File: src/rtl/muldiv_ctrl.sv
`timescale 1ns/1ps
// ---------------------------------------------------------------------------
// muldiv_ctrl
//
// Sequencing controller for the calculator's shared multiply/divide datapath.
// It drives the control strobes of the multiplier/dividend shift register and
// runs either a 4x4 shift-add multiply or an 8/4 restoring divide. It reports
// busy/done back to the top-level calculator FSM.
//
// Optional feature macro: MULDIV_DIVZERO_EN
//   When defined, a divide whose divisor is zero is skipped. The controller
//   jumps from LOAD straight to DONE and raises err, which holds until the
//   next accepted start. When undefined, divisor_zero is ignored and err is
//   always 0.
//
// Ports:
//   clk, rst        - rising-edge clock, asynchronous active-high reset
//   start, op       - request an operation (op: 0 = multiply, 1 = divide),
//                     sampled only while idle
//   c               - multiplier LSB from the shift register
//   borrow          - ALU borrow for the current divide step
//   divisor_zero    - divisor operand is zero
//   ld_multiplier   - load multiplier into the shift register
//   ld_dividend     - load dividend into the shift register
//   ad              - add multiplicand into the upper product bits
//   su              - load subtraction result into the remainder bits
//   q_bit           - quotient bit shifted in with sh
//   sh              - right-shift the register
//   busy, done, err - status: in progress, one-cycle completion, div-by-zero
// ---------------------------------------------------------------------------
module muldiv_ctrl #(
    parameter int MUL_STEPS = 4,
    parameter int DIV_STEPS = 5,
    parameter int CNT_W     = 3
) (
    input  logic clk,
    input  logic rst,
    input  logic start,
    input  logic op,
    input  logic c,
    input  logic borrow,
    input  logic divisor_zero,
    output logic ld_multiplier,
    output logic ld_dividend,
    output logic ad,
    output logic su,
    output logic q_bit,
    output logic sh,
    output logic busy,
    output logic done,
    output logic err
);

    typedef enum logic [2:0] {
        IDLE,
        LOAD,
        MUL_STEP,
        MUL_SH,
        DIV_STEP,
        DIV_SH,
        DONE
    } state_t;

    // The counter value seen during the final shift of each operation.
    localparam logic [CNT_W-1:0] MUL_LAST = CNT_W'(MUL_STEPS - 1);
    localparam logic [CNT_W-1:0] DIV_LAST = CNT_W'(DIV_STEPS - 1);
    localparam logic [CNT_W-1:0] CNT_ONE  = CNT_W'(1);

    state_t           state_q, state_d;
    logic [CNT_W-1:0] cnt_q, cnt_d;
    logic             op_q, op_d;
    logic             q_bit_q, q_bit_d;

`ifdef MULDIV_DIVZERO_EN
    logic err_q, err_d;
`else
    logic unused_divisor_zero;
    assign unused_divisor_zero = divisor_zero;
`endif

    // State and datapath-side registers. Reset returns to IDLE with all
    // registered outputs cleared, so every strobe drops as soon as rst rises.
    always_ff @(posedge clk or posedge rst) begin
        if (rst) begin
            state_q <= IDLE;
            cnt_q   <= '0;
            op_q    <= 1'b0;
            q_bit_q <= 1'b0;
`ifdef MULDIV_DIVZERO_EN
            err_q   <= 1'b0;
`endif
        end else begin
            state_q <= state_d;
            cnt_q   <= cnt_d;
            op_q    <= op_d;
            q_bit_q <= q_bit_d;
`ifdef MULDIV_DIVZERO_EN
            err_q   <= err_d;
`endif
        end
    end

    // Next-state and output decode. ad and su depend on c/borrow only in
    // their own step states. Every other strobe is a pure state decode.
    // The op used after IDLE is always the latched copy, so toggling the op
    // pin mid-operation has no effect.
    always_comb begin
        state_d       = state_q;
        cnt_d         = cnt_q;
        op_d          = op_q;
        q_bit_d       = q_bit_q;
`ifdef MULDIV_DIVZERO_EN
        err_d         = err_q;
`endif
        ld_multiplier = 1'b0;
        ld_dividend   = 1'b0;
        ad            = 1'b0;
        su            = 1'b0;
        q_bit         = 1'b0;
        sh            = 1'b0;
        busy          = 1'b0;
        done          = 1'b0;

        case (state_q)
            IDLE: begin
                if (start) begin
                    op_d    = op;
                    cnt_d   = '0;
`ifdef MULDIV_DIVZERO_EN
                    err_d   = 1'b0;
`endif
                    state_d = LOAD;
                end
            end

            LOAD: begin
                busy = 1'b1;
`ifdef MULDIV_DIVZERO_EN
                // A zero divisor skips the whole divide and never loads
                // the dividend.
                if (op_q && divisor_zero) begin
                    err_d   = 1'b1;
                    state_d = DONE;
                end else begin
                    ld_multiplier = ~op_q;
                    ld_dividend   = op_q;
                    state_d       = op_q ? DIV_STEP : MUL_STEP;
                end
`else
                ld_multiplier = ~op_q;
                ld_dividend   = op_q;
                state_d       = op_q ? DIV_STEP : MUL_STEP;
`endif
            end

            MUL_STEP: begin
                busy = 1'b1;
                // A set multiplier bit costs an extra add cycle before its
                // shift. A clear bit shifts right away.
                if (c) begin
                    ad      = 1'b1;
                    state_d = MUL_SH;
                end else begin
                    sh      = 1'b1;
                    cnt_d   = cnt_q + CNT_ONE;
                    state_d = (cnt_q == MUL_LAST) ? DONE : MUL_STEP;
                end
            end

            MUL_SH: begin
                busy    = 1'b1;
                sh      = 1'b1;
                cnt_d   = cnt_q + CNT_ONE;
                state_d = (cnt_q == MUL_LAST) ? DONE : MUL_STEP;
            end

            DIV_STEP: begin
                busy    = 1'b1;
                su      = ~borrow;
                q_bit_d = ~borrow;
                state_d = DIV_SH;
            end

            DIV_SH: begin
                busy    = 1'b1;
                sh      = 1'b1;
                q_bit   = q_bit_q;
                cnt_d   = cnt_q + CNT_ONE;
                state_d = (cnt_q == DIV_LAST) ? DONE : DIV_STEP;
            end

            DONE: begin
                busy    = 1'b1;
                done    = 1'b1;
                state_d = IDLE;
            end

            default: begin
                state_d = IDLE;
            end
        endcase
    end

`ifdef MULDIV_DIVZERO_EN
    assign err = err_q;
`else
    assign err = 1'b0;
`endif

endmodule

File: config.mk
export PLATFORM = asap7
export DESIGN_NAME = muldiv_ctrl
export DESIGN_NICKNAME = d
export VERILOG_FILES = /design/src/rtl/muldiv_ctrl.sv
export SDC_FILE = /design/constraint.sdc
export NUM_CORES = 1
export LEC_CHECK = 0
export ABC_AREA = 1
export BUFFER_PORTS_ARGS = -buffer_cell BUFx2_ASAP7_75t_R
export CAP_MARGIN = 0
export CORE_MARGIN = 0.75
export CORE_UTILIZATION = 25
export CORNER = WC
export CTS_BUF_LIST = BUFx16f_ASAP7_75t_R
export DETAILED_ROUTE_END_ITERATION = 10
export PLACE_DENSITY = 0.46
export SLEW_MARGIN = 20
export SYNTH_ARGS = -nofsm -noshare
export SYNTH_HDL_FRONTEND = slang
export SYNTH_SLANG_ARGS = --single-unit
File: constraint.sdc
# times in ps, capacitances in fF
create_clock -name clk -period 330 [get_ports clk]
set_clock_uncertainty 10 [all_clocks]
set_input_delay 99 -clock clk [delete_from_list [all_inputs] [get_ports clk]]
set_output_delay 99 -clock clk [all_outputs]
set_load 0.5 [all_outputs]
==> results of run 1 <==
## cells in the final DEF (no fill, tap or decap), drive strengths merged
cell type | Yosys | routed
OR4 | 1 | 1
NAND3 | 1 | 1
OR3 | 3 | 3
NOR2 | 8 | 8
AND2 | 4 | 4
AO21 | 5 | 5
TIELO | 1 | 1
OAI21 | 7 | 7
NAND2 | 10 | 10
AOI21 | 1 | 1
TIEHI | 1 | 8
OA21 | 2 | 2
INV | 15 | 15
DFFASRHQN | 8 | 8
AND3 | 4 | 4
BUF | 2 | 42
XOR2 | 1 | 1
## worst reg2reg max path: stages (launching register included)
cell and delay, ps:
DFFASRHQNx1 90, BUFx6f 42, BUFx6f 30, NAND3x2 22, BUFx3 31, BUFx6f 24, NOR2x2 18, NOR2x2 20
NAND2x2 20, OAI21x1 20
## sequential cells by signal (all words and copies together), names as in the netlist
register / cells
op_q: 1
state_q: 3
q_bit_q: 1
cnt_q: 3
## metal layers
layer	vias to the layer above	part of all wire (%)
M5	0	2.2
M1	312	-
M4	8	6.1
M7	-	0
M2	374	44
M6	0	0
M3	17	47
## metrics by stage
step           setup slack [ps]  cells  instance area, sq um  hold WS, ps  TNS (ps)
6_report                 -69.21    165                 15.10        73.39    -617.8
4_1_cts                  -71.45    161                 14.68        75.24    -594.0
5_1_grt                  -80.03    165                 15.10        80.18    -761.5
3_5_place_dp             -25.19    155                 13.18        94.02    -231.8
3_3_place_gp             -23.54    155                 13.18        93.11    -223.3
2_1_floorplan            -21.04     81                 9.579        87.02    -120.6
## where the power goes
group          internal (uW)  switching [uW]  leakage, uW  total, uW
clock                   48.9            12.1       0.0212       61.1
combinational           87.6            78.9        0.140        167
sequential              36.6            7.65       0.0180       44.3
total                    173            98.7        0.179        272
## timing repair
| item | CTS | global route |
|---|---|---|
| hold buffers | 0 | 0 |
| resized for setup | 13 | 7 |
| pin swaps | 5 | 8 |
| setup buffers | 7 | 8 |
| endpoints found under the setup margin | 12 | 14 |
## final timing paths
path	start	endpoint	slack, ps	cells past startpoint
max in group asynchronous	rst	op_q$_DFFE_PP0P_	214	2
min reg2reg	q_bit_q$_DFFE_PP0P_	q_bit_q$_DFFE_PP0P_	94	2
min	rst	q_bit_q$_DFFE_PP0P_	73	2
min in group clk	op	op_q$_DFFE_PP0P_	93	3
max	state_q[1]$_DFFE_PP0P_	busy	-69	6
max reg2reg	state_q[1]$_DFFE_PP0P_	cnt_q[2]$_DFFE_PP0P_	-32	9
## cell families after synthesis
group           Yosys count  share of synthesized area [%]
buf+inv                  17                          12.20
other cells               2                         0.9509
compound gates           15                          17.12
xor+xnor                  1                          1.743
flops                     8                          32.96
simple gates             31                          35.02
## layout make-up
class | instances | area (sq um)
Timing Repair Buffer | 39 | 3.455
Multi-Input combinational cell | 47 | 5.132
Tap cell | 44 | 1.283
Sequential cell | 8 | 3.033
Clock buffer | 3 | 0.9623
Inverter | 15 | 0.8456
Fill cell | 187 | 20.82
Tie cell | 9 | 0.3937
==> flow_summary.toml, run 1 <==
[logic_synthesis]
synthesis.area_sq_um = 9.200
yosysTopAreaCellShare_pct = 32.96
syn-mean-instance-area_sq_um = 0.1243
syn_inst = 74
ys_seq_elements = 8
synth_flop_cell = "DFFASRHQNx1"
async_flop_share_pct = 100.0
yosys.cell_count.top_type = "INVx1"
synth_area_leaders = "DFFASRHQNx1 (33%), OAI21x1 (8.9%), NAND2x1 (6.7%)"
synth_area_leader_cell = "DFFASRHQNx1"
yosys_warnings = 1
synth_common_cells = "INVx1 (11), DFFASRHQNx1 (8), NAND2x1 (7), OAI21x1 (7), NOR2x1 (6)"
ys_seq_area_share_pct = 32.96
synth.distinct_cells = 22

[final_layout]
utilization_pct = 42.05
antenna-diode-count = 0
layout.nets = 130
final_layout_size_suffix_gt1_share_pct = 53.72
syn2layout_area_growth_pct = 64.18

[global_routing]
grt_pass1_wl_um = 320
m2_usage_pct = 9.658
use_m3_pct = 8.906
grt_pass1_vias = 756
grt_overflow = 0
grt_start_max_net_pins = 9
grtUsagem4_pct = 2.245
grt_util_all_layers_pct = 4.433
busiest_layer = "M2"

[routing]
viasPerCell = 4.309
antenna_left = 0
drt-pass1-iter-count = 2
routedWlPerCell_um = 1.085
drc = 0
drt_iter0_drc = 5
wl_m4_um = 11
m2_length_um = 78
vias = 711
wl_m3_um = 85
drt_wl_total_um = 179

[timing]
drv_slew = 0
finalSetupViolCount = 12
fin_crit_ps = 399.2
hold_viol_final = 0
tightest_slew_ps = 118.2
rsz0062_at_grt = "yes"
period_share_pct = 121.0
fin_ws_ps = -69.21
max_freq_ghz = 2.505
slew_headroom_pct = 63.08

[critical_path]
cp-end-kind = "primary output"
arrival_ps = 290
crit_top_cell = "BUFx6f"
cp_slowest_cell = "DFFASRHQNx1"
crit_family = "buffers and inverters"
startpoint_type = "register"
crit_type = "register to primary output"
crit_chain = "BUFx6f, BUFx6f, NAND3x2, INVx2, NOR2x1, BUFx3"
worstPathMaxFanout = 6
cpPeakStageDelay_ps = 90
crit_required_ps = 221
path_buf_inv = 4

[floorplan]
core_area_sq_um = 35.93
rows = 22
die_w_um = 7.566
pin_count = 16
start_util_pct = 25.61
dieHeight_um = 7.566
dieArea_sq_um = 57.24

[clock_network]
clk_path_buf_depth = 2
htreeDepth = 1
clk_latency_ps = 48
clock-sinks = 8
cts_buffers = 3
cts_tree = "done"
clk_pin_slew_ps = 11
root_buffer = "BUFx16f"

[power_and_ir_drop]
vdd_drop_max_uv = 4989
pwr_density_cell_nw_per_um2 = 18000
total_power_uw = 271.9
power_leakage_uw = 0.1793

[place]
io_buffers = 13
post-dp-hpwl_um = 143.8
gp_congestion = 0.4808

[outcome]
run_status = "finished, violations left"
violations = "negative setup slack"

[job]
cap_violations = 0

[min_path]
hold_path_class = "primary input to asynchronous set/reset pin"
Power figures use the tool's default switching activity.
==> inputs of run 2 (changes only) <==
- CORE_ASPECT_RATIO: unset -> 0.9
- RECOVER_POWER: unset -> 50
==> run 2 against run 1 <==
Effect of this change:
- the flow still finishes with violations (negative setup slack)
- global-route usage is 0.24 points lower
- flip-flop and latch count did not move
- sequential share of layout area is 0.50 points higher
- hold slack worse by 1.3 ps
- total power fell by 4.3%
- cell area is 2.4% lower
- cell count decreased by 2.4%
- critical endpoint is now su
- highest routed layer unchanged
==> flow_summary.toml, run 2 (synthesis gave the netlist of run 1 again) <==
[job]
cap_violations = 0

[power_and_ir_drop]
pwr_density_cell_nw_per_um2 = 17640
vdd_drop_max_uv = 4618
power_leakage_uw = 0.1760

[clock_network]
clk_pin_slew_ps = 11
clock-sinks = 8
clk_path_buf_depth = 2
cts_buffers = 3
clk_latency_ps = 48
cts_hold_buf = 0
htreeDepth = 1
cts_tree = "done"
root_buffer = "BUFx16f"

[critical_path]
regToRegEndpoint = "cnt_q[2]$_DFFE_PP0P_"
crit_chain = "BUFx6f, AND2x2, NAND2x1, NOR2x1, BUFx2"
r2r_slack_ps = -14
worstPathMaxFanout = 7
cp-end-kind = "primary output"
rr_worst_depth = 8
cp_slowest_cell = "DFFASRHQNx1"
r2r-start = "state_q[0]$_DFFE_PP0P_"
crit_type = "register to primary output"
cpPeakStageDelay_ps = 89
crit_start = "state_q[1]$_DFFE_PP0P_"
startpoint_type = "register"
arrival_ps = 296
crit_required_ps = 221

[place]
io_buffers = 13
gp_congestion = 0.4857
dp_cells = 153
placed_cell_area_sq_um = 13.05
post-dp-hpwl_um = 143.5

[floorplan]
dieHeight_um = 7.255
pin_count = 16
dieArea_sq_um = 57.27
core_area_sq_um = 36.13
rows = 21
die_w_um = 7.894
start_util_pct = 25.46

[timing]
tightest_slew_ps = 115.8
finalSetupViolCount = 11
hold_viol_final = 0
rsz0062_at_grt = "yes"
fin_ws_ps = -74.73
drv_slew = 0
period_share_pct = 122.6
slew_headroom_pct = 63.80
max_freq_ghz = 2.471
timing.hold.ws_ps = 72.12
fin_crit_ps = 404.7

[global_routing]
grt_pass1_vias = 668
grt_pass1_wl_um = 287
grt_overflow = 0
grt_util_all_layers_pct = 4.191
grt_start_max_net_pins = 9

[min_path]
hold_path_class = "primary input to asynchronous set/reset pin"

[final_layout]
fin_area_sq_um = 14.74
final_common_cell = "BUFx2"
antenna-diode-count = 0
largest_registers = "cnt_q x3, state_q x3"
final_cell_mix = "BUFx2 (25), INVx1 (9), DFFASRHQNx1 (8), TIEHIx1 (8)"
syn2layout_area_growth_pct = 60.22
layout.nets = 128
fillers = 195
final_layout_size_suffix_gt1_share_pct = 52.10
stdcell_count = 161
utilization_pct = 40.80

[outcome]
violations = "negative setup slack"
run_status = "finished, violations left"

[routing]
drt-pass1-iter-count = 2
antenna_left = 0
drt_wl_total_um = 180
routedWlPerCell_um = 1.118
viasPerCell = 4.553
drc = 0
vias = 733
drt_iter0_drc = 14
## run 2: cell count changes in the layout (fill, tap and decap cells not counted)
cell,before,now
INVx2,3,2
BUFx6f,7,5
INVx1,8,9
## run 2: cell type report
cell class	count	area, sq um	area share [%]
multi-input cells	47	5.132	34.82
repair buffers	37	3.164	21.46
flip-flops and latches	8	3.033	20.57
well taps	42	1.225	8.309
inverters	15	0.8311	5.638
clock buffers	3	0.9623	6.528
tie cells	9	0.3937	2.671
## run 2: worst max path at each step
stage | to | slack (ps) | depth (start not counted)
after floorplan | q_bit | -21 | 4
after global placement | ld_multiplier | -22 | 6
after detailed placement | ld_multiplier | -23 | 6
after CTS | ld_multiplier | -73 | 6
after global routing | su | -84 | 5
final | su | -75 | 5
## run 2: power breakdown
part,internal [uW],leakage [uW],switching [uW]
Combinational,78.0,0.137,76.7
Clock,48.9,0.0212,11.9
Sequential,36.6,0.0180,7.73
## run 2: metal layers
metal	track usage [%]	routed length [um]	share of wire [%]
M5	0.7246	5	2.8
M7	0	0	0
M2	9.836	75	42
M4	2.496	16	8.9
M6	0	0	0
M3	7.561	83	46
## run 2: worst max-delay path, delay by kind of cell, from the launching register on
kind                   cells  cell delay (ps)
flip-flops                 1               89
AND/OR/NAND/NOR            3               84
buffers and inverters      2               74
## run 2: repair_timing
item,in CTS,in global routing
resized for setup,5,6
cloned,0,0
pin swaps,4,6
endpoints found under the setup margin,12,13
setup buffers,1,6
## run 2: through the flow
step,power [uW],setup TNS [ps],setup WS (ps)
after floorplan,147.6,-120.6,-21.04
after global placement,185.0,-175.1,-22.41
after detailed placement,186.1,-181.3,-23.07
after CTS,249.8,-577.7,-72.59
after global routing,271.8,-686.8,-84.19
final,260.1,-549.4,-74.73
